### config.mk
export PLATFORM = ihp-sg13g2
export DESIGN_NAME = pc_fetch_ctrl
export DESIGN_NICKNAME = d
export VERILOG_FILES = /design/src/rtl/pc_fetch_ctrl.sv
export SDC_FILE = /design/constraint.sdc
export NUM_CORES = 1
export LEC_CHECK = 0
export BUFFER_PORTS_ARGS = -buffer_cell sg13g2_buf_2
export CAP_MARGIN = 20
export CORE_ASPECT_RATIO = 0.8
export CORE_UTILIZATION = 50
export CTS_CLUSTER_SIZE = 8
export DETAILED_ROUTE_END_ITERATION = 7
export GPL_TIMING_DRIVEN = 0
export PLACE_DENSITY = 0.82
export SETUP_SLACK_MARGIN = 0.4
export SLEW_MARGIN = 20
export SYNTH_ARGS = -nofsm -noshare
export SYNTH_HDL_FRONTEND = slang
export SYNTH_SLANG_ARGS = --single-unit
export TNS_END_PERCENT = 20
### constraint.sdc
create_clock -name clk -period 2.2 [get_ports clk]
set_input_delay 0.22 -clock clk [delete_from_list [all_inputs] [get_ports clk]]
set_output_delay 0.22 -clock clk [all_outputs]
set_load 0.02 [all_outputs]
### src/rtl/pc_fetch_ctrl.sv
// Program counter and instruction-fetch sequencer for the single-cycle RV32 core.
// Runs one request/grant/response fetch at a time and holds the result until the core retires it.
module pc_fetch_ctrl #(
  parameter logic [31:0] RESET_PC     = 32'h0000_0000,
  parameter logic [31:0] TRAP_PC      = 32'h0000_0100,
  parameter int unsigned TIMEOUT      = 16,
  // Value instret takes on reset, e.g. to resume a saved count; normally zero.
  parameter logic [31:0] INSTRET_INIT = 32'h0000_0000
) (
  input  logic        clk,
  input  logic        rst_n,
  input  logic [31:0] next_pc,
  input  logic        instr_accept,
  input  logic        fault_clear,
  output logic        imem_req,
  output logic [31:0] imem_addr,
  input  logic        imem_gnt,
  input  logic        imem_rvalid,
  input  logic [31:0] imem_rdata,
  output logic [31:0] pc_out,
  output logic [31:0] instr_out,
  output logic        instr_valid,
  output logic        fault,
  output logic [1:0]  fault_cause,
  output logic [31:0] fault_addr,
  output logic [31:0] instret
);

  localparam logic [2:0] S_IDLE  = 3'd0;
  localparam logic [2:0] S_REQ   = 3'd1;
  localparam logic [2:0] S_WAIT  = 3'd2;
  localparam logic [2:0] S_VALID = 3'd3;
  localparam logic [2:0] S_FAULT = 3'd4;

  localparam logic [7:0] LP_CNT_MAX = 8'(TIMEOUT - 1);

  logic [2:0]  r_state;
  logic [31:0] r_pc;
  logic [31:0] r_instr;
  logic        r_instr_valid;
  logic        r_fault;
  logic [1:0]  r_fault_cause;
  logic [31:0] r_fault_addr;
  logic [31:0] r_instret;
  logic [7:0]  r_cnt;
  logic        w_aligned;

  assign w_aligned = (next_pc[1:0] == 2'b00);

  always_ff @(posedge clk or negedge rst_n) begin
    if (!rst_n) begin
      r_state       <= S_IDLE;
      r_pc          <= RESET_PC;
      r_instr       <= 32'h0;
      r_instr_valid <= 1'b0;
      r_fault       <= 1'b0;
      r_fault_cause <= 2'b00;
      r_fault_addr  <= 32'h0;
      r_instret     <= INSTRET_INIT;
      r_cnt         <= 8'h0;
    end else begin
      case (r_state)
        S_IDLE: r_state <= S_REQ;
        S_REQ: begin
          if (imem_gnt && imem_rvalid) begin
            r_instr       <= imem_rdata;
            r_instr_valid <= 1'b1;
            r_state       <= S_VALID;
          end else if (imem_gnt) begin
            r_cnt   <= 8'h0;
            r_state <= S_WAIT;
          end
        end
        S_WAIT: begin
          // A response arriving in the final counted cycle still wins over the timeout.
          if (imem_rvalid) begin
            r_instr       <= imem_rdata;
            r_instr_valid <= 1'b1;
            r_state       <= S_VALID;
          end else if (r_cnt == LP_CNT_MAX) begin
            r_fault       <= 1'b1;
            r_fault_cause <= 2'b10;
            r_fault_addr  <= r_pc;
            r_state       <= S_FAULT;
          end else begin
            r_cnt <= r_cnt + 8'd1;
          end
        end
        S_VALID: begin
          if (instr_accept) begin
            r_instret     <= r_instret + 32'd1;
            r_instr_valid <= 1'b0;
            if (w_aligned) begin
              r_pc    <= next_pc;
              r_state <= S_REQ;
            end else begin
              r_fault       <= 1'b1;
              r_fault_cause <= 2'b01;
              r_fault_addr  <= next_pc;
              r_state       <= S_FAULT;
            end
          end
        end
        S_FAULT: begin
          if (fault_clear) begin
            r_pc          <= TRAP_PC;
            r_fault       <= 1'b0;
            r_fault_cause <= 2'b00;
            r_state       <= S_REQ;
          end
        end
        default: r_state <= S_IDLE;
      endcase
    end
  end

  assign imem_req    = (r_state == S_REQ);
  assign imem_addr   = r_pc;
  assign pc_out      = r_pc;
  assign instr_out   = r_instr;
  assign instr_valid = r_instr_valid;
  assign fault       = r_fault;
  assign fault_cause = r_fault_cause;
  assign fault_addr  = r_fault_addr;
  assign instret     = r_instret;

endmodule

==> results_tabular.tex <==
\begin{tabular}{lr}
\hline
Metric & Value \\
\hline
\multicolumn{2}{l}{\textbf{Run status}} \\
\quad Run status & finished, violations left \\
\quad Failing checks & max-fanout violations \\
\multicolumn{2}{l}{\textbf{Synthesis}} \\
\quad Synthesized netlist cell count & 567 \\
\quad Fraction of the yosys area taken by sequential cells & 59.60\% \\
\quad Cell type with the highest aggregate area in the netlist & sg13g2\_dfrbpq\_1 \\
\quad Leading cell types by total area after synthesis & sg13g2\_dfrbpq\_1, sg13g2\_mux2\_1, sg13g2\_nand2\_1, sg13g2\_buf\_1, sg13g2\_o21ai\_1 \\
\quad Netlist area before placement & 11750 um2 \\
\quad Yosys warning count & 1 \\
\quad Post-synthesis sequential element count & 143 \\
\quad Mapped Nets & 637 \\
\quad Average instance area after synthesis & 20.73 um2 \\
\quad Share of Yosys cell area claimed by the top area cell type & 59.60\% \\
\quad Unique masters post-synth & 29 \\
\multicolumn{2}{l}{\textbf{Pwr}} \\
\quad Logic pwr share & 29.8\% \\
\quad Fraction of power spent switching nets & 27.24\% \\
\quad Worst ir drop on vdd & 21.03 mV \\
\quad Int Pwr & 0.008660 W \\
\quad Sw Pwr & 0.003242 W \\
\quad Portion of total power attributed to the clock network & 26.3\% \\
\quad Static Leak & 560.6 nW \\
\quad Portion of total power attributed to sequential cells & 43.9\% \\
\quad Power density cells & 749.1 nW/um2 \\
\multicolumn{2}{l}{\textbf{Job}} \\
\quad Number of maximum-capacitance constraint violations & 0 \\
\multicolumn{2}{l}{\textbf{Placement}} \\
\quad Worst-case setup slack after placement & 0.1152 ns \\
\quad Quantity of I/O buffers inserted on ports & 234 \\
\quad Total half-perimeter wirelength after legalization and detailed placement & 22.02 mm \\
\quad Final Wtd Congestion & 0.5584 \\
\multicolumn{2}{l}{\textbf{Die}} \\
\quad Total die area & 35530 um2 \\
\quad Tap Cells & 0 \\
\quad Die Ht & 172.1 um \\
\quad Number of I/O pins & 235 \\
\quad Total core area & 22610 um2 \\
\quad Cell Rows & 35 \\
\quad Starting Density & 51.99\% \\
\quad Width of the chip & 206.4 um \\
\multicolumn{2}{l}{\textbf{STA}} \\
\quad Achievable frequency & 0.5825 GHz \\
\quad Final worst path period need & 1.717 ns \\
\quad Unrepaired setup endpoints after global routing & true \\
\quad Worst max-slew margin expressed relative to the limit & 81.88\% \\
\quad Transition at the pin with the smallest max-transition slack & 0.4544 ns \\
\quad Number of failing setup endpoints in the final timing report & 0 \\
\quad Number of slew-limit violations in the final report & 0 \\
\quad Count of endpoints failing hold in the final timing report & 0 \\
\quad Worst path setup slack after routing & 0.4833 ns \\
\quad Tcrit/Tclk final & 78.03\% \\
\quad Clock Skews & 0.007632 ns \\
\quad Pins over their fanout limit & 1 \\
\quad Post-Route Setup TNS & 0 ns \\
\multicolumn{2}{l}{\textbf{Final layout}} \\
\quad Area taken by multi-input logic gates & 4213 um2 \\
\quad Final Core Density & 70.28\% \\
\quad Area added between synthesis and finish & 35.18\% \\
\quad Combined flip-flop and latch cell area & 7005 um2 \\
\quad Number of filler cells placed in the layout & 977 \\
\quad Most common library cell in the layout ignoring fill and taps & sg13g2\_buf\_2 \\
\quad Top library cells by usage in the layout, fill and taps aside & sg13g2\_buf\_2, sg13g2\_dfrbpq\_1, sg13g2\_mux2\_1 \\
\quad Final-stage net count & 975 \\
\quad Antenna Diode Count & 0 \\
\quad Layout cell share with drive strength beyond 1 & 33.99\% \\
\multicolumn{2}{l}{\textbf{Routing}} \\
\quad Post-detailed-route via-to-cell ratio & 5.937 \\
\quad DRC violation count after routing & 0 \\
\quad Vias after detailed routing & 5450 \\
\quad Routed WL per cell & 31.58 um \\
\quad Number of nets with antenna violations after routing & 0 \\
\quad Final Routed Wirelength & 28.99 mm \\
\quad Number of design-rule violations left by the first detailed-router iteration & 319 \\
\quad 1st-pass router iterations & 6 \\
\multicolumn{2}{l}{\textbf{Global route}} \\
\quad GRT Resource Usage Total & 10.79\% \\
\quad Number of antenna violations at the first check in global routing & 0 \\
\quad Total grt overflow & 0 \\
\quad Via count of the first global-routing pass & 5625 \\
\quad First-pass GRT wire length & 43.27 mm \\
\quad Pin count of the biggest net entering global routing & 17 \\
\multicolumn{2}{l}{\textbf{Min path}} \\
\quad Startpoint of the lowest-slack hold path & next\_pc[21] \\
\quad Worst hold path type & input port to flop \\
\quad WHS Path Cells & 3 \\
\multicolumn{2}{l}{\textbf{Worst setup path}} \\
\quad Worst setup path startpoint & r\_state[0]\$\_DFFE\_PN0P\_ \\
\quad Type of the setup path with the least slack & flop to flop \\
\quad Endpoint required time on the critical path & 2.44 ns \\
\quad Endpoint kind of the worst setup timing path & flop \\
\quad Worst-path maximum fanout & 8 \\
\quad Arrival time reported for the critical path endpoint & 1.96 ns \\
\quad Type of origin of the critical path & flop \\
\quad Number of cell instances on the worst register-to-register path & 11 \\
\quad Setup slack of the worst register-to-register path & 0.48 ns \\
\quad Crit Reg-Reg Startpoint & r\_state[0]\$\_DFFE\_PN0P\_ \\
\multicolumn{2}{l}{\textbf{Clock tree}} \\
\quad \# H-tree levels & 5 \\
\quad CTS clock-pin slew for the worst setup and hold paths & 0.03 ns \\
\quad Insertion delay of the later-clocked pin in the worst-skew pair & 0.37 ns \\
\quad Number of sinks handled by clock tree synthesis & 143 \\
\quad Clk buf depth & 3 \\
\quad Total of hold buffers inserted after clock tree synthesis & 0 \\
\quad Cts bufs inserted & 49 \\
\quad Root Buffer & sg13g2\_buf\_8 \\
\quad CTS tree & built \\
\hline
\end{tabular}
-- repair_timing --
item	CTS	global route
setup buffers	5	2
pin swaps	3	2
hold endpoints to repair	0	0
gates resized for setup	10	7
setup endpoints to repair	69	55
-- worst max-delay path, stage by stage (launching register included) --
cell,delay [ns]
sg13g2_dfrbpq_1,0.19
sg13g2_buf_8,0.08
sg13g2_buf_2,0.11
sg13g2_nand3b_1,0.12
sg13g2_buf_2,0.11
sg13g2_buf_4,0.08
sg13g2_buf_2,0.13
sg13g2_or4_1,0.23
sg13g2_nor4_2,0.20
sg13g2_buf_2,0.14
sg13g2_nand3_1,0.09
sg13g2_xnor2_1,0.10
-- logic make-up after synthesis --
family | share of synthesized area (%)
mux | 14.97
simple gates | 11.86
xor+xnor | 3.952
flops | 59.60
compound gates | 5.031
buf+inv | 4.585
-- final timing paths --
path | endpoint
worst max-delay path | instret[17]$_DFFE_PN0P_
worst min-delay path | imem_addr[21]$_DFFE_PN0P_
worst max register to register | instret[17]$_DFFE_PN0P_
worst min register to register | fault_cause[0]$_DFFE_PN0P_
max in group asynchronous | fault_addr[24]$_DFFE_PN0P_
min in group asynchronous | instr_out[7]$_DFFE_PN0P_
-- registers in the layout, summed over array words and instances (netlist names) --
name and cells:
fault 1, fault_addr 32, fault_cause 2, imem_addr 32, instr_out 32, instr_valid 1
instret 32, r_cnt 8, r_state 3
-- final cells by class --
class                      instances  share of cell area, %
sequential                       143                  44.09
multi-input combinational        354                  26.52
timing repair buffer             287                  15.99
clock buffer                      49                  9.467
buffer                            62                  3.152
clock inverter                    15                 0.5139
inverter                           8                 0.2741
-- power groups by stage --
stage	clock (W)	combinational, W	sequential (W)
6_report	0.00313	0.00355	0.00523
5_1_grt	0.00328	0.00379	0.00531
4_1_cts	0.00314	0.00356	0.00523
3_5_place_dp	0	0.00350	0.00524
3_3_place_gp	0	0.00331	0.00520
2_1_floorplan	0	0.00164	0.00563
-- metrics by stage --
step,power [W],cell area (um2),cells,hold slack [ns]
2_1_floorplan,0.007269,11750,567,0.2698
3_3_place_gp,0.008515,13880,801,0.2727
3_5_place_dp,0.008731,14210,847,0.2774
4_1_cts,0.01193,15860,916,0.003162
5_1_grt,0.01238,15890,918,0.001799
6_report,0.01190,15890,918,0.02823
-- cells in the mapped netlist --
library cell and instances:
sg13g2_inv_1 8, sg13g2_buf_2 4, sg13g2_buf_4 3, sg13g2_or4_1 2
sg13g2_xnor2_1 24, sg13g2_or3_1 1, sg13g2_a21o_1 6, sg13g2_or2_1 3
sg13g2_and2_1 10, sg13g2_nor4_1 2, sg13g2_mux2_1 97, sg13g2_dfrbpq_1 143
sg13g2_nand2_1 81, sg13g2_nand2b_1 3, sg13g2_nand3b_1 2, sg13g2_and3_1 2
sg13g2_o21ai_1 43, sg13g2_xor2_1 8, sg13g2_buf_8 1, sg13g2_nand3_1 14
sg13g2_nor2_1 20, sg13g2_nor3_1 6, sg13g2_a22oi_1 4, sg13g2_buf_1 54
sg13g2_a21oi_1 9, sg13g2_nand4_1 10, sg13g2_nor4_2 2, sg13g2_nor2b_1 1
sg13g2_and4_1 4
-- per-layer routing --
| layer | up-vias | global-route usage (%) | routed length (um) |
|---|---|---|---|
| Metal3 | 119 | 15.55 | 11790 |
| Metal2 | 2605 | 29.13 | 16290 |
| Metal4 | 2 | 0.1022 | 908 |
| Metal1 | 2724 | - | - |
| Metal5 | - | 0 | 4 |
Note: power is estimated with default switching activity, not from simulation.
